The PDK used here is IHP SG13G2 with a modified .lib file: the timing, capacitance and power values were changed, while the .lef, .gds and wire RC files are unchanged. All results below are for the modified .lib, and differ from what the original PDK gives.

--- src/rtl/bad_alu.sv ---
// 32-bit combinational ALU for the single-cycle MIPS datapath.
// Sticky overflow and illegal-opcode flags are the only registered state.
`timescale 1ns/1ps
module bad_alu (
    input  logic        clk,
    input  logic        reset,
    input  logic [31:0] a,
    input  logic [31:0] b,
    input  logic [3:0]  aluop,
    output logic [31:0] result,
    output logic        zero,
    output logic        ovf,
    output logic        ovf_sticky,
    output logic        badop_sticky
);

    localparam logic [3:0] OpAdd = 4'b0000;
    localparam logic [3:0] OpSub = 4'b0010;
    localparam logic [3:0] OpAnd = 4'b0100;
    localparam logic [3:0] OpOr  = 4'b0101;
    localparam logic [3:0] OpXor = 4'b0110;
    localparam logic [3:0] OpNor = 4'b0111;
    localparam logic [3:0] OpSlt = 4'b1010;

    logic        sub;
    logic [31:0] b_eff;
    logic [31:0] sum;
    logic        add_ovf;
    logic        slt;
    logic        badop;
    logic        ovf_sticky_d;
    logic        badop_sticky_d;

    // Shared adder: aluop[1] turns it into a - b for SUB and SLT.
    assign sub     = aluop[1];
    assign b_eff   = sub ? ~b : b;
    assign sum     = a + b_eff + {31'd0, sub};
    assign add_ovf = (a[31] == b_eff[31]) && (sum[31] != a[31]);
    // Sign of the difference, corrected when the subtraction overflowed.
    assign slt     = sum[31] ^ add_ovf;

    always_comb begin
        result = 32'h0000_0000;
        badop  = 1'b0;
        case (aluop)
            OpAdd:   result = sum;
            OpSub:   result = sum;
            OpAnd:   result = a & b;
            OpOr:    result = a | b;
            OpXor:   result = a ^ b;
            OpNor:   result = ~(a | b);
            OpSlt:   result = {31'd0, slt};
            default: badop  = 1'b1;
        endcase
    end

    assign zero = (result == 32'h0000_0000);
    assign ovf  = add_ovf && ((aluop == OpAdd) || (aluop == OpSub));

    always_comb begin
        ovf_sticky_d   = ovf_sticky | ovf;
        badop_sticky_d = badop_sticky | badop;
        if (reset) begin
            ovf_sticky_d   = 1'b0;
            badop_sticky_d = 1'b0;
        end
    end

    always_ff @(posedge clk) begin
        ovf_sticky   <= ovf_sticky_d;
        badop_sticky <= badop_sticky_d;
    end

endmodule

--- config.mk ---
export PLATFORM = ihp-sg13g2
export DESIGN_NAME = bad_alu
export DESIGN_NICKNAME = d
export VERILOG_FILES = /design/src/rtl/bad_alu.sv
export SDC_FILE = /design/constraint.sdc
export NUM_CORES = 1
export LEC_CHECK = 0
export ABC_AREA = 1
export BUFFER_PORTS_ARGS = -buffer_cell sg13g2_buf_2
export CAP_MARGIN = 20
export CORE_MARGIN = 20
export CORE_UTILIZATION = 59
export DETAILED_ROUTE_END_ITERATION = 10
export LIB_FILES = /design/modified/sg13g2_stdcell_typ_1p20V_25C.lib
export PLACE_DENSITY = 0.83
export SLEW_MARGIN = 20
export SYNTH_ARGS = -nofsm -noshare
export SYNTH_HDL_FRONTEND = slang
export SYNTH_SLANG_ARGS = --single-unit
--- constraint.sdc ---
create_clock -name clk -period 1.5 [get_ports clk]
set_input_delay 0 -clock clk [delete_from_list [all_inputs] [get_ports clk]]
set_output_delay 0 -clock clk [all_outputs]
set_load 0.02 [all_outputs]
--- ihp-sg13g2_excerpts/config.mk ---
# Some lines of ihp-sg13g2/config.mk
# The design's config.mk overrides what is set with ?=.
export DONT_USE_CELLS += \
sg13g2_lgcp_1 \
sg13g2_sighold \
sg13g2_slgcp_1 \
sg13g2_dfrbp_2
export IO_PLACER_V ?= Metal2
export IO_PLACER_H ?= Metal3
export MIN_ROUTING_LAYER    ?= Metal2
export MAX_ROUTING_LAYER    ?= Metal5
--- ihp-sg13g2_excerpts/tech.lef ---
# Some lines of ihp-sg13g2/lef/sg13g2_tech.lef
LAYER Metal1
  TYPE ROUTING ;
  DIRECTION HORIZONTAL ;
  PITCH 0.42 ;
  WIDTH 0.16 ;
END Metal1
LAYER Metal2
  TYPE ROUTING ;
  DIRECTION VERTICAL ;
  PITCH 0.48 ;
  WIDTH 0.20 ;
END Metal2
LAYER Metal3
  TYPE ROUTING ;
  DIRECTION HORIZONTAL ;
  PITCH 0.42 ;
  WIDTH 0.20 ;
END Metal3
LAYER Metal4
  TYPE ROUTING ;
  DIRECTION VERTICAL ;
  PITCH 0.48 ;
  WIDTH 0.20 ;
END Metal4
LAYER Metal5
  TYPE ROUTING ;
  DIRECTION HORIZONTAL ;
  PITCH 0.42 ;
  WIDTH 0.20 ;
END Metal5
# Some lines of ihp-sg13g2/lef/sg13g2_stdcell.lef
SITE CoreSite
  CLASS CORE ;
  SIZE 0.48 BY 3.78 ;
END CoreSite
--- ihp-sg13g2_excerpts/setRC.tcl ---
# Some lines of ihp-sg13g2/setRC.tcl
# kohm/um and pF/um, for estimates until the routed wires are extracted.
set_layer_rc -layer Metal2 -resistance 2.53519E-03 -capacitance 1.69121E-04
set_layer_rc -layer Metal3 -resistance 1.54329E-03 -capacitance 1.82832E-04
set_layer_rc -layer Metal4 -resistance 6.31424E-04 -capacitance 1.66454E-04
set_layer_rc -layer Metal5 -resistance 6.84051E-04 -capacitance 8.57431E-05
set_wire_rc -signal -resistance 2.07259E-03 -capacitance 1.73072E-04
set_wire_rc -clock -resistance 2.48603E-03 -capacitance 1.44812E-04
--- ihp-sg13g2_excerpts/modified/cells.lib ---
/* Modified .lib (not the original IHP SG13G2 values) */
/* Excerpt of the modified library that the flow read. It holds, for a selection of cell families,
   the type with the most total area after synthesis of the first run. It also covers part of the
   worst setup path after layout of the first run. Some of that path's arcs have their delay table,
   with only the index points near the path's slews and loads. Where several tables fit an arc's
   edges, the slowest sets its delay; tables that set no delay on this path are left out. The other
   tables are samples, cut to their first index points. Everything else is left out. */
/* /design/modified/sg13g2_stdcell_typ_1p20V_25C.lib (modified) */
library (sg13g2_stdcell_typ_1p20V_25C) {
  delay_model : table_lookup;
  capacitive_load_unit (1,pf);
  leakage_power_unit : "1pW";
  time_unit : "1ns";
  voltage_unit : "1V";
  input_threshold_pct_fall : 50;
  input_threshold_pct_rise : 50;
  nom_voltage : 1.2;
  output_threshold_pct_fall : 50;
  output_threshold_pct_rise : 50;
  slew_lower_threshold_pct_fall : 20;
  slew_lower_threshold_pct_rise : 20;
  slew_upper_threshold_pct_fall : 80;
  slew_upper_threshold_pct_rise : 80;
  power_lut_template (POWER_7x7ds1) {
    variable_1 : input_transition_time;
    variable_2 : total_output_net_capacitance;
  }
  lu_table_template (TIMING_DELAY_7x7ds1) {
    variable_1 : input_net_transition;
    variable_2 : total_output_net_capacitance;
  }
  cell (sg13g2_a21oi_1) {
    area : 9.072;
    cell_leakage_power : 267.876;
    pin (Y) {
      direction : "output";
      function : "!((A1*A2)+B1)";
      max_capacitance : 0.3;
      timing () {
        related_pin : "A1";
        timing_sense : negative_unate;
        timing_type : combinational;
        cell_rise (TIMING_DELAY_7x7ds1) {
          index_1 ("0.0186, 0.0966");
          index_2 ("0.001, 0.0234, 0.039");
          values ( \
            "0.0379973, 0.144749, 0.217676", \
            "0.0588447, 0.171041, 0.244311" \
          );
        }
      }
      internal_power () {
        related_pin : "B1";
        rise_power (POWER_7x7ds1) {
          index_1 ("0.0186, 0.0966");
          index_2 ("0.001, 0.0234, 0.039");
          values ( \
            "0.00330717, 0.00396702, 0.00390615", \
            "0.00321951, 0.00360002, 0.00367084" \
          );
        }
      }
    }
    pin (A1) {
      direction : "input";
      capacitance : 0.00349615;
    }
    pin (A2) {
      direction : "input";
      capacitance : 0.00353741;
    }
    pin (B1) {
      direction : "input";
      capacitance : 0.00333882;
    }
  }
  cell (sg13g2_and3_1) {
    area : 12.7008;
    cell_leakage_power : 197.994;
    pin (X) {
      direction : "output";
      function : "(A*B*C)";
      max_capacitance : 0.3;
      timing () {
        related_pin : "A";
        timing_sense : positive_unate;
        timing_type : combinational;
        cell_rise (TIMING_DELAY_7x7ds1) {
          index_1 ("0.0186, 0.0966");
          index_2 ("0.001, 0.0234");
          values ( \
            "0.0602333, 0.11089", \
            "0.081539, 0.132538" \
          );
        }
      }
    }
    pin (A) {
      direction : "input";
      capacitance : 0.00258643;
    }
    pin (B) {
      direction : "input";
      capacitance : 0.0025647;
    }
    pin (C) {
      direction : "input";
      capacitance : 0.00257293;
    }
  }
  cell (sg13g2_buf_1) {
    area : 7.2576;
    pin (X) {
      direction : "output";
      function : "A";
      max_capacitance : 0.3;
      timing () {
        related_pin : "A";
        timing_sense : positive_unate;
        timing_type : combinational;
        cell_rise (TIMING_DELAY_7x7ds1) {
          index_1 ("0.0186, 0.0966, 0.174");
          index_2 ("0.0234, 0.039");
          values ( \
            "0.0957114, 0.13188", \
            "0.123859, 0.160086", \
            "0.141747, 0.177905" \
          );
        }
      }
    }
    pin (A) {
      direction : "input";
      capacitance : 0.00221812;
    }
  }
  cell (sg13g2_buf_16) {
    area : 45.36;
    cell_leakage_power : 2036.52;
    pin (X) {
      direction : "output";
      function : "A";
      max_capacitance : 4.8;
    }
    pin (A) {
      direction : "input";
      capacitance : 0.0167089;
    }
  }
  cell (sg13g2_dfrbpq_1) {
    area : 48.9888;
    cell_leakage_power : 684.091;
    pin (Q) {
      direction : "output";
      function : "IQ";
      max_capacitance : 0.3;
      timing () {
        related_pin : "CLK";
        timing_sense : non_unate;
        timing_type : rising_edge;
        cell_rise (TIMING_DELAY_7x7ds1) {
          index_1 ("0.0186, 0.0966, 0.174");
          index_2 ("0.001, 0.0234");
          values ( \
            "0.137555, 0.194969", \
            "0.170617, 0.228538", \
            "0.193206, 0.25102" \
          );
        }
      }
    }
    pin (CLK) {
      direction : "input";
      capacitance : 0.00296356;
    }
    pin (D) {
      direction : "input";
      capacitance : 0.00151899;
    }
    pin (RESET_B) {
      direction : "input";
      capacitance : 0.00544273;
    }
    ff (IQ,IQN) {
      clear : "RESET_B'";
      clocked_on : "CLK";
      next_state : "D";
    }
  }
  cell (sg13g2_inv_1) {
    area : 5.4432;
    cell_leakage_power : 127.896;
    pin (Y) {
      direction : "output";
      function : "!(A)";
      max_capacitance : 0.3;
      timing () {
        related_pin : "A";
        timing_sense : negative_unate;
        timing_type : combinational;
        cell_fall (TIMING_DELAY_7x7ds1) {
          index_1 ("0.0186, 0.0966");
          index_2 ("0.001, 0.0234");
          values ( \
            "0.0109361, 0.0396815", \
            "0.0218263, 0.0648175" \
          );
        }
      }
      internal_power () {
        related_pin : "A";
        rise_power (POWER_7x7ds1) {
          index_1 ("0.0186, 0.0966, 0.174");
          index_2 ("0.001, 0.0234, 0.039");
          values ( \
            "0.00211053, 0.00271402, 0.00270572", \
            "0.00210991, 0.00237808, 0.00248464", \
            "0.00236495, 0.00230066, 0.00236503" \
          );
        }
      }
    }
    pin (A) {
      direction : "input";
      capacitance : 0.00372769;
    }
  }
  cell (sg13g2_nand2_1) {
    area : 7.2576;
    cell_leakage_power : 221.8;
    pin (Y) {
      direction : "output";
      function : "!(A*B)";
      max_capacitance : 0.3;
    }
    pin (A) {
      direction : "input";
      capacitance : 0.00268391;
    }
    pin (B) {
      direction : "input";
      capacitance : 0.00276965;
    }
  }
  cell (sg13g2_nand2_2) {
    area : 10.8864;
    pin (Y) {
      direction : "output";
      function : "!(A*B)";
      max_capacitance : 0.6;
      timing () {
        related_pin : "B";
        timing_sense : negative_unate;
        timing_type : combinational;
        cell_fall (TIMING_DELAY_7x7ds1) {
          index_1 ("0.0186, 0.0966");
          index_2 ("0.001, 0.0468");
          values ( \
            "0.029515, 0.117203", \
            "0.0504728, 0.149735" \
          );
        }
      }
    }
    pin (A) {
      direction : "input";
      capacitance : 0.00520021;
    }
    pin (B) {
      direction : "input";
      capacitance : 0.00531321;
    }
  }
  cell (sg13g2_nor2_1) {
    area : 7.2576;
    cell_leakage_power : 203.992;
    pin (Y) {
      direction : "output";
      function : "!(A+B)";
      max_capacitance : 0.3;
      internal_power () {
        related_pin : "B";
        rise_power (POWER_7x7ds1) {
          index_1 ("0.0186, 0.0966, 0.174");
          index_2 ("0.001, 0.0234");
          values ( \
            "0.00294143, 0.0034916", \
            "0.00283158, 0.00315806", \
            "0.0030345, 0.00312893" \
          );
        }
      }
    }
    pin (A) {
      direction : "input";
      capacitance : 0.00273661;
    }
    pin (B) {
      direction : "input";
      capacitance : 0.00262715;
    }
  }
  cell (sg13g2_nor2_2) {
    area : 10.8864;
    pin (Y) {
      direction : "output";
      function : "!(A+B)";
      max_capacitance : 0.3;
      timing () {
        related_pin : "B";
        timing_sense : negative_unate;
        timing_type : combinational;
        cell_fall (TIMING_DELAY_7x7ds1) {
          index_1 ("0.0186, 0.0966, 0.174");
          index_2 ("0.001, 0.0234, 0.039");
          values ( \
            "0.00987855, 0.0238052, 0.0325274", \
            "0.0193167, 0.0435249, 0.05472", \
            "0.0242909, 0.056432, 0.070752" \
          );
        }
      }
    }
    pin (A) {
      direction : "input";
      capacitance : 0.00522299;
    }
    pin (B) {
      direction : "input";
      capacitance : 0.00504389;
    }
  }
  cell (sg13g2_nor3_2) {
    area : 16.3296;
    pin (Y) {
      direction : "output";
      function : "!(A+B+C)";
      max_capacitance : 0.6;
      timing () {
        related_pin : "B";
        timing_sense : negative_unate;
        timing_type : combinational;
        cell_rise (TIMING_DELAY_7x7ds1) {
          index_1 ("0.0186, 0.0966, 0.174");
          index_2 ("0.001, 0.0468");
          values ( \
            "0.0323488, 0.134697", \
            "0.0446218, 0.149244", \
            "0.0519025, 0.162337" \
          );
        }
      }
      timing () {
        related_pin : "C";
        timing_sense : negative_unate;
        timing_type : combinational;
        cell_rise (TIMING_DELAY_7x7ds1) {
          index_1 ("0.0186, 0.0966");
          index_2 ("0.001, 0.0468");
          values ( \
            "0.023149, 0.126763", \
            "0.0347637, 0.14142" \
          );
        }
      }
    }
    pin (A) {
      direction : "input";
      capacitance : 0.00518372;
    }
    pin (B) {
      direction : "input";
      capacitance : 0.00517662;
    }
    pin (C) {
      direction : "input";
      capacitance : 0.00501466;
    }
  }
  cell (sg13g2_o21ai_1) {
    area : 9.072;
    cell_leakage_power : 263.411;
    pin (Y) {
      direction : "output";
      function : "!((A1+A2)*B1)";
      max_capacitance : 0.3;
      timing () {
        related_pin : "A1";
        timing_sense : negative_unate;
        timing_type : combinational;
        cell_rise (TIMING_DELAY_7x7ds1) {
          index_1 ("0.0186, 0.0966");
          index_2 ("0.001, 0.0234");
          values ( \
            "0.0334207, 0.111813", \
            "0.0476741, 0.128016" \
          );
        }
      }
    }
    pin (A1) {
      direction : "input";
      capacitance : 0.00337155;
    }
    pin (A2) {
      direction : "input";
      capacitance : 0.0033406;
    }
    pin (B1) {
      direction : "input";
      capacitance : 0.00320963;
    }
  }
  cell (sg13g2_or2_1) {
    area : 9.072;
    cell_leakage_power : 220.598;
    pin (X) {
      direction : "output";
      function : "(A+B)";
      max_capacitance : 0.3;
      timing () {
        related_pin : "A";
        timing_sense : positive_unate;
        timing_type : combinational;
        cell_rise (TIMING_DELAY_7x7ds1) {
          index_1 ("0.0186, 0.0966, 0.174");
          index_2 ("0.001, 0.0234, 0.039");
          values ( \
            "0.030438, 0.0660641, 0.089518", \
            "0.0505064, 0.0864151, 0.109898", \
            "0.0634484, 0.0998266, 0.123287" \
          );
        }
      }
    }
    pin (A) {
      direction : "input";
      capacitance : 0.00288844;
    }
    pin (B) {
      direction : "input";
      capacitance : 0.00268763;
    }
  }
  cell (sg13g2_tiehi) {
    area : 7.2576;
    cell_leakage_power : 120.197;
    pin (L_HI) {
      direction : "output";
      function : "1";
    }
  }
  cell (sg13g2_xor2_1) {
    area : 14.5152;
    cell_leakage_power : 384.419;
    pin (X) {
      direction : "output";
      function : "(A^B)";
      max_capacitance : 0.3;
      timing () {
        related_pin : "A";
        timing_sense : positive_unate;
        timing_type : combinational;
        when : "!B";
        cell_rise (TIMING_DELAY_7x7ds1) {
          index_1 ("0.0966, 0.174");
          index_2 ("0.001, 0.0234, 0.039");
          values ( \
            "0.0847876, 0.188627, 0.259353", \
            "0.104217, 0.207563, 0.278151" \
          );
        }
      }
    }
    pin (A) {
      direction : "input";
      capacitance : 0.00660706;
    }
    pin (B) {
      direction : "input";
      capacitance : 0.00590595;
    }
  }
}
# results with the modified .lib
**Cells and area after synthesis of the first run, for the excerpt's cell types**

Instances and area:

| cell type | number | total area (µm²) |
|---|---|---|
| nor2_1 | 194 | 1408.0 |
| inv_1 | 141 | 767.5 |
| nor3_2 | 33 | 538.9 |
| a21oi_1 | 41 | 372.0 |
| xor2_1 | 25 | 362.9 |
| o21ai_1 | 32 | 290.3 |
| nor2_2 | 19 | 206.8 |
| dfrbpq_1 | 2 | 98.0 |
| buf_16 | 2 | 90.7 |
| nand2_1 | 11 | 79.8 |
| and3_1 | 6 | 76.2 |
| buf_1 | 9 | 65.3 |
| nand2_2 | 6 | 65.3 |
| or2_1 | 1 | 9.1 |
| tiehi | 1 | 7.3 |
| other types (17) | 196 | 2147.8 |
| all cells | 719 | 6585.9 |

**Cell delays on the worst setup path of the routed design of the first run**

With extracted wires. A load is pins plus wire; the timer also models wire resistance, so a delay can differ from the table's value at that load.

- Path type: input port to output port
- Arrival at the input port: 0.0000 ns

Arcs:

| cell type | arc | edge in and out | input wire delay (ns) | slew at the input (ns) | load (pF) | arc delay (ns) |
|---|---|---|---|---|---|---|
| buf_4 | A->X | rise->rise | 0.0001 | 0.0001 | 0.0516 | 0.0843 |
| buf_1 | A->X | rise->rise | 0.0010 | 0.0543 | 0.0386 | 0.1436 |
| buf_2 | A->X | rise->rise | 0.0006 | 0.1350 | 0.0657 | 0.1683 |
| xor2_1 | A->X | rise->rise | 0.0008 | 0.1167 | 0.0086 | 0.1248 |
| nor2_1 | B->Y | rise->fall | 0.0001 | 0.0784 | 0.0146 | 0.0405 |
| nor2_1 | A->Y | fall->rise | 0.0002 | 0.0313 | 0.0046 | 0.0336 |
| inv_1 | A->Y | rise->fall | 0.0000 | 0.0278 | 0.0100 | 0.0244 |
| nor3_2 | B->Y | fall->rise | 0.0001 | 0.0206 | 0.0094 | 0.0514 |
| nor2b_2 | A->Y | rise->fall | 0.0001 | 0.0461 | 0.0112 | 0.0207 |
| nor3_2 | C->Y | fall->rise | 0.0001 | 0.0170 | 0.0088 | 0.0405 |
| nor2b_2 | A->Y | rise->fall | 0.0001 | 0.0444 | 0.0102 | 0.0198 |
| nor3_2 | C->Y | fall->rise | 0.0001 | 0.0163 | 0.0111 | 0.0457 |
| (+5 left out) | - | - | - | - | - | - |
| nor2b_2 | A->Y | fall->rise | 0.0002 | 0.0187 | 0.0060 | 0.0229 |
| nor2b_2 | A->Y | rise->fall | 0.0000 | 0.0214 | 0.0219 | 0.0232 |
| nor2b_2 | A->Y | fall->rise | 0.0004 | 0.0250 | 0.0100 | 0.0296 |
| nor2_2 | B->Y | rise->fall | 0.0001 | 0.0288 | 0.0202 | 0.0241 |
| nor2b_2 | A->Y | fall->rise | 0.0002 | 0.0257 | 0.0100 | 0.0297 |
| nor2_2 | B->Y | rise->fall | 0.0001 | 0.0290 | 0.0121 | 0.0187 |
| nor2b_2 | A->Y | fall->rise | 0.0000 | 0.0183 | 0.0109 | 0.0300 |
| nor3_1 | C->Y | rise->fall | 0.0001 | 0.0308 | 0.0067 | 0.0205 |
| nor2b_2 | A->Y | fall->rise | 0.0001 | 0.0277 | 0.0152 | 0.0378 |
| nand2_2 | B->Y | rise->fall | 0.0002 | 0.0393 | 0.0061 | 0.0452 |
| nor3_2 | B->Y | fall->rise | 0.0000 | 0.0291 | 0.0048 | 0.0425 |
| buf_2 | A->X | rise->rise | 0.0000 | 0.0341 | 0.0247 | 0.0827 |

- Arrival time: 1.3762 ns
- Required time: 1.5000 ns
- Setup slack: 0.1238 ns

# results with the modified .lib
==> metrics.txt, run 1 <==
total CTS buffers 3; effective utilization at floorplan 61.4%; number of register bits inferred by synthesis 2; H-Tree Depth 1; CP required approximately 1.5 ns; area delta synth->final 14.9%; basic-gate share of the synthesized area counting and, or, nand and nor cells about 58%; proportion of synthesized area in mux cells 0%; number of fill cells 600; critical path launch point type input port; DP Wirelength roughly 14000 µm; post-synthesis cell count between 700 and 800; final cycle utilization of the critical path between 90 and 100%; combined area of the multi-input logic cells approximately 0.0054 mm²; worst slack, placed 0.102 ns; Worst IR Drop VDD about 2.5 mV; initial antenna violation count 0; site row count 27; unrepaired setup endpoints after global routing false; nature of the critical path endpoint output port; Critical Path Slowest Stage Cell sg13g2_buf_2; Post-Route Skew 0 ns; NumNets Final about 910; WHS between 0.09 and 0.1 ns; IO buf count approximately 110; DR vias/cell 5.61; worst setup margin 0.124 ns; maximum fanout along the worst path 8; antenna diode count 0; area fraction in compound gates after synthesis between 10% and 20%; remaining number of nets flagged by the antenna check after routing 0; final hold violation count 0; final number of setup-violating endpoints 0; number of max-fanout violations in the final report 0; combinational family with the most area after synthesis simple AND/OR/NAND/NOR gates; classification of the worst-slack hold path input port to register; part of the Yosys area used for sequential elements 1.49%; run status finished, final reports clean; pin count of the biggest net entering global routing 9; vias in the first global route roughly 4500; fraction of layout cells with a size suffix above 1 between 20% and 30%; number of unique standard cell types used by synthesis 32; clock tree from TritonCTS done; clock tree root buffer cell sg13g2_buf_4; full die area 0.0212 mm²; global route total overflow 0; DRT iter0 DRCs 387; max-capacitance violation count 0; horizontal die dimension ~150 µm; path type of the worst setup path input port to output port; Syn Std Cell Area between 0.006 and 0.007 mm²; tapcell count 0; Period minus WS final 1.38 ns; power density of the placed cells 180 mW/mm²; fraction of synthesized cell area taken by the top area cell type between 20% and 30%; area of the core between 0.01 and 0.015 mm²; routed wirelength normalized by instance count around 19 µm; warnings from Yosys 1; transition at the pin with the smallest max-transition slack roughly 0.24 ns; wire length of the first global-routing pass between 20000 and 30000 µm; Highest Clock Rate between 700 and 800 MHz; via count 4708; Leakage slightly below 500 nW; latest clock arrival within the worst-skew pair ~0.12 ns; die extent in y approximately 150 µm; xor/xnor share of the synthesized area about 7.5%; maximum single-stage delay on the critical path 0.17 ns; Total Wirelength around 16000 µm; Avg Inst Size Synth slightly above 9 µm²; Max-slew headroom 90.6%; final number of max-transition violations 0; routability-driven placement congestion ratio 0.553; clock-pin slew reported for the worst setup and hold paths after clock tree synthesis approximately 0.02 ns; area used by sequential logic in the layout 98.0 µm²; post-detailed-route DRC marker count 0; Pre-Repair DR Iteration Count 4; Area contributors post-synth sg13g2_nor2_1 21%, sg13g2_inv_1 12%, sg13g2_nor3_2 8.2%; Clock Path Buffers 2; Post-CTS Setup Inserts 0; global router's overall resource usage ~10%; most numerous cell on the critical path sg13g2_nor2b_2; number of clock sinks 2; cell accounting for the most synthesized area sg13g2_nor2_1; total negative slack for setup checks 0 ns; Worst Path Arrival 1.38 ns; IO Count 106
==> report_power, final <==
group	switching, W	total, W	internal, W
sequential	0.000000917	0.0000810	0.0000801
clock	0.0000267	0.000101	0.0000739
combinational	0.000611	0.00118	0.000571
==> area by class of cell <==
type	instances	area share, %
Multi-Input combinational cell	555	71.6
Timing Repair Buffer	134	15.9
Inverter	143	10.5
Sequential cell	2	1.29
Clock buffer	3	0.576
Tie cell	2	0.192
==> layer usage <==
layer	track usage, %	vias to the layer above	part of all wire, %	wire (µm)
Metal3	15.1	186	42	6810
Metal1	-	2497	-	-
Metal2	26.5	2021	52	8410
Metal4	0.173	4	5.9	963
Metal5	0	-	0.080	13
==> flip-flops by register name (all words and copies together), names as in the netlist <==
name and flops:
badop_sticky 1, ovf_sticky 1
==> cell usage after synthesis (all sizes together) <==
cell type	n
nor2	213
tiehi	1
a21o	1
a22oi	11
o21ai	32
and3	6
nand3	1
inv	143
nor3	81
nor2b	83
xor2	25
dfrbpq	2
a21oi	41
nand2b	6
or2	1
nor4	2
buf	18
xnor2	9
nand2	17
and2	6
a221oi	20
==> through the flow <==
step	instance area [µm²]	std cells	power, W	util, %
after global placement	7500	835	0.00121	69.9
after global routing	7570	839	0.00148	70.5
after floorplan	6590	720	0.000968	-
final	7570	839	0.00136	70.5
after detailed placement	7500	835	0.00125	69.9
after CTS	7560	839	0.00136	70.4
==> cell usage in the layout (no fill, tap or decap), types with 2 or more instances in the layout <==
master / instances
sg13g2_a21oi_1: 41
sg13g2_a221oi_1: 20
sg13g2_a22oi_1: 11
sg13g2_and2_1: 6
sg13g2_and3_1: 6
sg13g2_buf_1: 24
sg13g2_buf_2: 107
sg13g2_buf_4: 4
sg13g2_dfrbpq_1: 2
sg13g2_inv_1: 141
sg13g2_nand2_1: 10
sg13g2_nand2_2: 7
sg13g2_nand2b_1: 6
sg13g2_nor2_1: 194
sg13g2_nor2_2: 19
sg13g2_nor2b_1: 53
sg13g2_nor2b_2: 30
sg13g2_nor3_1: 48
sg13g2_nor3_2: 33
sg13g2_o21ai_1: 32
sg13g2_tiehi: 2
sg13g2_xnor2_1: 9
sg13g2_xor2_1: 25
==> repair_timing <==
action                     in CTS  in global routing
hold endpoints to repair        2                  0
gates resized for setup         0                  2
setup endpoints to repair       0                  1
hold buffers                    1                  0
==> final timing paths <==
kind | start | endpoint | slack, ns | cells past startpoint
setup / recovery | aluop[1] | zero | 0.12 | 29
hold / removal | aluop[2] | badop_sticky | 0.09 | 5
setup reg to reg | badop_sticky | badop_sticky | 1.17 | 2
hold reg to reg | badop_sticky | badop_sticky | 0.24 | 2
==> worst max-delay path: cells and delay by family <==
kind,cells,cell delay [ns]
buffers and inverters,5,0.49
XOR/XNOR,1,0.12
AND/OR/NAND/NOR,23,0.73
==> kinds of logic after synthesis <==
family / Yosys count
other: 1
xor gates and xnor gates: 34
and+or+nand+nor: 416
AOI/OAI and AO/OA: 105
buffers and inverters: 161
DFF: 2
Power figures use the tool's default switching activity.
==> run 2: changes to the inputs <==
--- a/config.mk
+++ b/config.mk
@@ -7,12 +7,13 @@
 export LEC_CHECK = 0
 export ABC_AREA = 1
 export BUFFER_PORTS_ARGS = -buffer_cell sg13g2_buf_2
-export CAP_MARGIN = 20
+export CAP_MARGIN = 30
 export CORE_MARGIN = 20
 export CORE_UTILIZATION = 59
 export DETAILED_ROUTE_END_ITERATION = 10
 export LIB_FILES = /design/modified/sg13g2_stdcell_typ_1p20V_25C.lib
 export PLACE_DENSITY = 0.83
+export REMOVE_ABC_BUFFERS = 1
 export SLEW_MARGIN = 20
 export SYNTH_ARGS = -nofsm -noshare
 export SYNTH_HDL_FRONTEND = slang
# results with the modified .lib
==> metrics.txt, run 2 (synthesized netlist as in run 1, its figures left out) <==
number of fill cells 633 (+5.5%); H-Tree Depth 1 (unchanged); vias in the first global route 4642 (+3.1%); clock tree root buffer cell sg13g2_buf_4; startpoint of the lowest-slack register-to-register path badop_sticky; CP bufs+invs 4 (-1); path type of the worst setup path input port to output port; clock-pin slew reported for the worst setup and hold paths after clock tree synthesis 0.02 ns (about the same); Worst IR Drop VDD 2.76 mV (+10%); Pre-Repair DR Iteration Count 4 (unchanged); latest clock arrival within the worst-skew pair 0.12 ns (about the same); most numerous cell on the critical path sg13g2_nor3_2; final cycle utilization of the critical path 90.9% (-0.83 points); final number of setup-violating endpoints 0 (unchanged); die extent in y 146 µm (unchanged); tapcell count 0 (unchanged); registers with the highest flip-flop counts badop_sticky (1), ovf_sticky (1); Max-slew headroom 91.7% (+1.1 points); Total Wirelength 16700 µm (+3.2%); remaining number of nets flagged by the antenna check after routing 0 (unchanged); transition at the pin with the smallest max-transition slack 0.209 ns (-0.0274 ns); startpoint of the worst hold path aluop[3]; proportion of power drawn by the clock network 6.9% (-0.5 points); DP Wirelength 14600 µm (+2.0%); nature of the critical path endpoint output port; worst setup margin 0.136 ns (+0.0124 ns); unrepaired setup endpoints after global routing false; CP required 1.50 ns (about the same); global router's overall resource usage 10.4% (+0.28 points); area of the core 0.0107 mm² (unchanged); number of max-fanout violations in the final report 0 (unchanged); critical path launch point type input port; global route total overflow 0 (unchanged); routed wirelength normalized by instance count 19.9 µm (+3.2%); IO Count 106 (unchanged); number of clock sinks 2 (unchanged); share of power burned in registers 6.0% (about the same); worst slack, placed 0.0654 ns (-0.0362 ns); most common cell after layout, fill and taps aside sg13g2_nor2_1; Leakage 474 nW (-2.9%); maximum single-stage delay on the critical path 0.09 ns (-0.08 ns); fraction of layout cells with a size suffix above 1 24.6% (+0.24 points); pin count of the biggest net entering global routing 9 (unchanged); routability-driven placement congestion ratio 0.563 (+1.8%); classification of the worst-slack hold path input port to register; NumNets Final 911 (unchanged); DRT iter0 DRCs 297 (-23%); number of cells on the worst hold path 4 (-1); Internal Pwr Total 0.000728 W (+0.40%); Critical Path Slowest Stage Cell sg13g2_buf_8; total CTS buffers 3 (unchanged); cell family contributing the most delay on the critical path simple AND/OR/NAND/NOR gates; final number of max-transition violations 0 (unchanged); area used by sequential logic in the layout 98.0 µm² (unchanged); combined area of the multi-input logic cells 0.00542 mm² (+0.13%); most used cells in the layout excluding fill and tap cells 193 x sg13g2_nor2_1, 141 x sg13g2_inv_1, 106 x sg13g2_buf_2; DR vias/cell 5.64 (+0.59%); Post-CTS Setup Inserts 0 (unchanged); Metal2 Track Usage GR 27.7% (+1.1 points); full die area 0.0212 mm² (unchanged); switching share of power 46.6% (-0.19 points); switching power summed over all nets 0.000637 W (-0.37%); power density of the placed cells 180 mW/mm² (-0.25%); wire length of the first global-routing pass 26900 µm (+3.0%); initial antenna violation count 0 (unchanged); maximum fanout along the worst path 8 (unchanged); horizontal die dimension 146 µm (unchanged); global-route Metal3 utilization 14.9% (-0.21 points); Worst Path Arrival 1.36 ns (-0.02 ns); Highest Clock Rate 733 MHz (+0.91%); Post-Route Skew 0 ns (unchanged); max-capacitance violation count 0 (unchanged); FF-to-FF End badop_sticky; fraction of power consumed by combinational cells 87.1% (+0.4 points); depth of the most critical reg-to-reg path 2 (unchanged); effective utilization at floorplan 61.4% (unchanged); post-detailed-route DRC marker count 0 (unchanged); Period minus WS final 1.36 ns (-0.0125 ns); total negative slack for setup checks 0 ns (unchanged); Clock Path Buffers 2 (unchanged); final hold violation count 0 (unchanged); worst-case register-to-register setup slack 1.18 ns (about the same); area delta synth->final 15.2%; antenna diode count 0 (unchanged); GRT Max-Usage Layer Metal2; site row count 27 (unchanged); Endpoint, Worst Hold badop_sticky; global routing usage on Metal4 0.606% (+0.43 points); run status finished, final reports clean; IO buf count 105 (unchanged); clock tree from TritonCTS done; via count 4736 (+0.59%)
[run 2: timing repair]
item / 4_1_cts / 5_1_grt
setup endpoints to repair: 0 / 1
endpoints found under the hold margin: 2 / 0
hold buffers: 1 / 0
resized for setup: 0 / 6
[run 2: final cells by class]
| type | count | area share (%) |
|---|---|---|
| repair buffers | 134 | 16.0 |
| inverters | 143 | 10.5 |
| clock buffers | 3 | 0.574 |
| multi-input cells | 555 | 71.4 |
| flip-flops and latches | 2 | 1.29 |
| tie cells | 2 | 0.191 |
[run 2: worst max-delay path by stage]
stage	slack [ns]	start	endpoint	depth (start not counted)
finish	0.14	aluop[1]	zero	35
global placement	0.13	aluop[1]	zero	34
CTS	0.06	aluop[1]	zero	23
floorplan	0.39	aluop[2]	zero	29
global route	0.001	aluop[1]	zero	33
detailed placement	0.07	aluop[1]	zero	23
[run 2: metrics by stage]
stage                     cells  util, %  power, W  hold WS (ns)  instance area, µm²
after floorplan             702        -  0.000933        0.0389                6320
after global placement      835     70.0   0.00121        0.0952                7510
after detailed placement    835     70.0   0.00125        0.0963                7510
after CTS                   839     70.5   0.00135         0.103                7570
after global routing        839     70.7   0.00147         0.110                7590
final                       839     70.7   0.00137         0.104                7590
[run 2: per-layer routing]
layer / up-vias / wire length [µm] / share of wire, %
Metal1: 2498 / - / -
Metal2: 2044 / 8950 / 54
Metal3: 194 / 6700 / 40
Metal4: 0 / 1060 / 6.4
Metal5: - / 0 / 0
[run 2: tightest hold or removal path, stage by stage]
cell            delay, ns
sg13g2_buf_2         0.07
sg13g2_a21o_1        0.07
sg13g2_a21oi_1       0.05
sg13g2_nor2_1        0.02
[run 2: power groups by stage]
stage               Combinational (W)  Sequential (W)   Clock, W
floorplan                    0.000850       0.0000830          0
global placement              0.00113       0.0000813          0
detailed placement            0.00117       0.0000817          0
CTS                           0.00118       0.0000813  0.0000950
global route                  0.00129       0.0000814   0.000102
finish                        0.00119       0.0000813  0.0000944
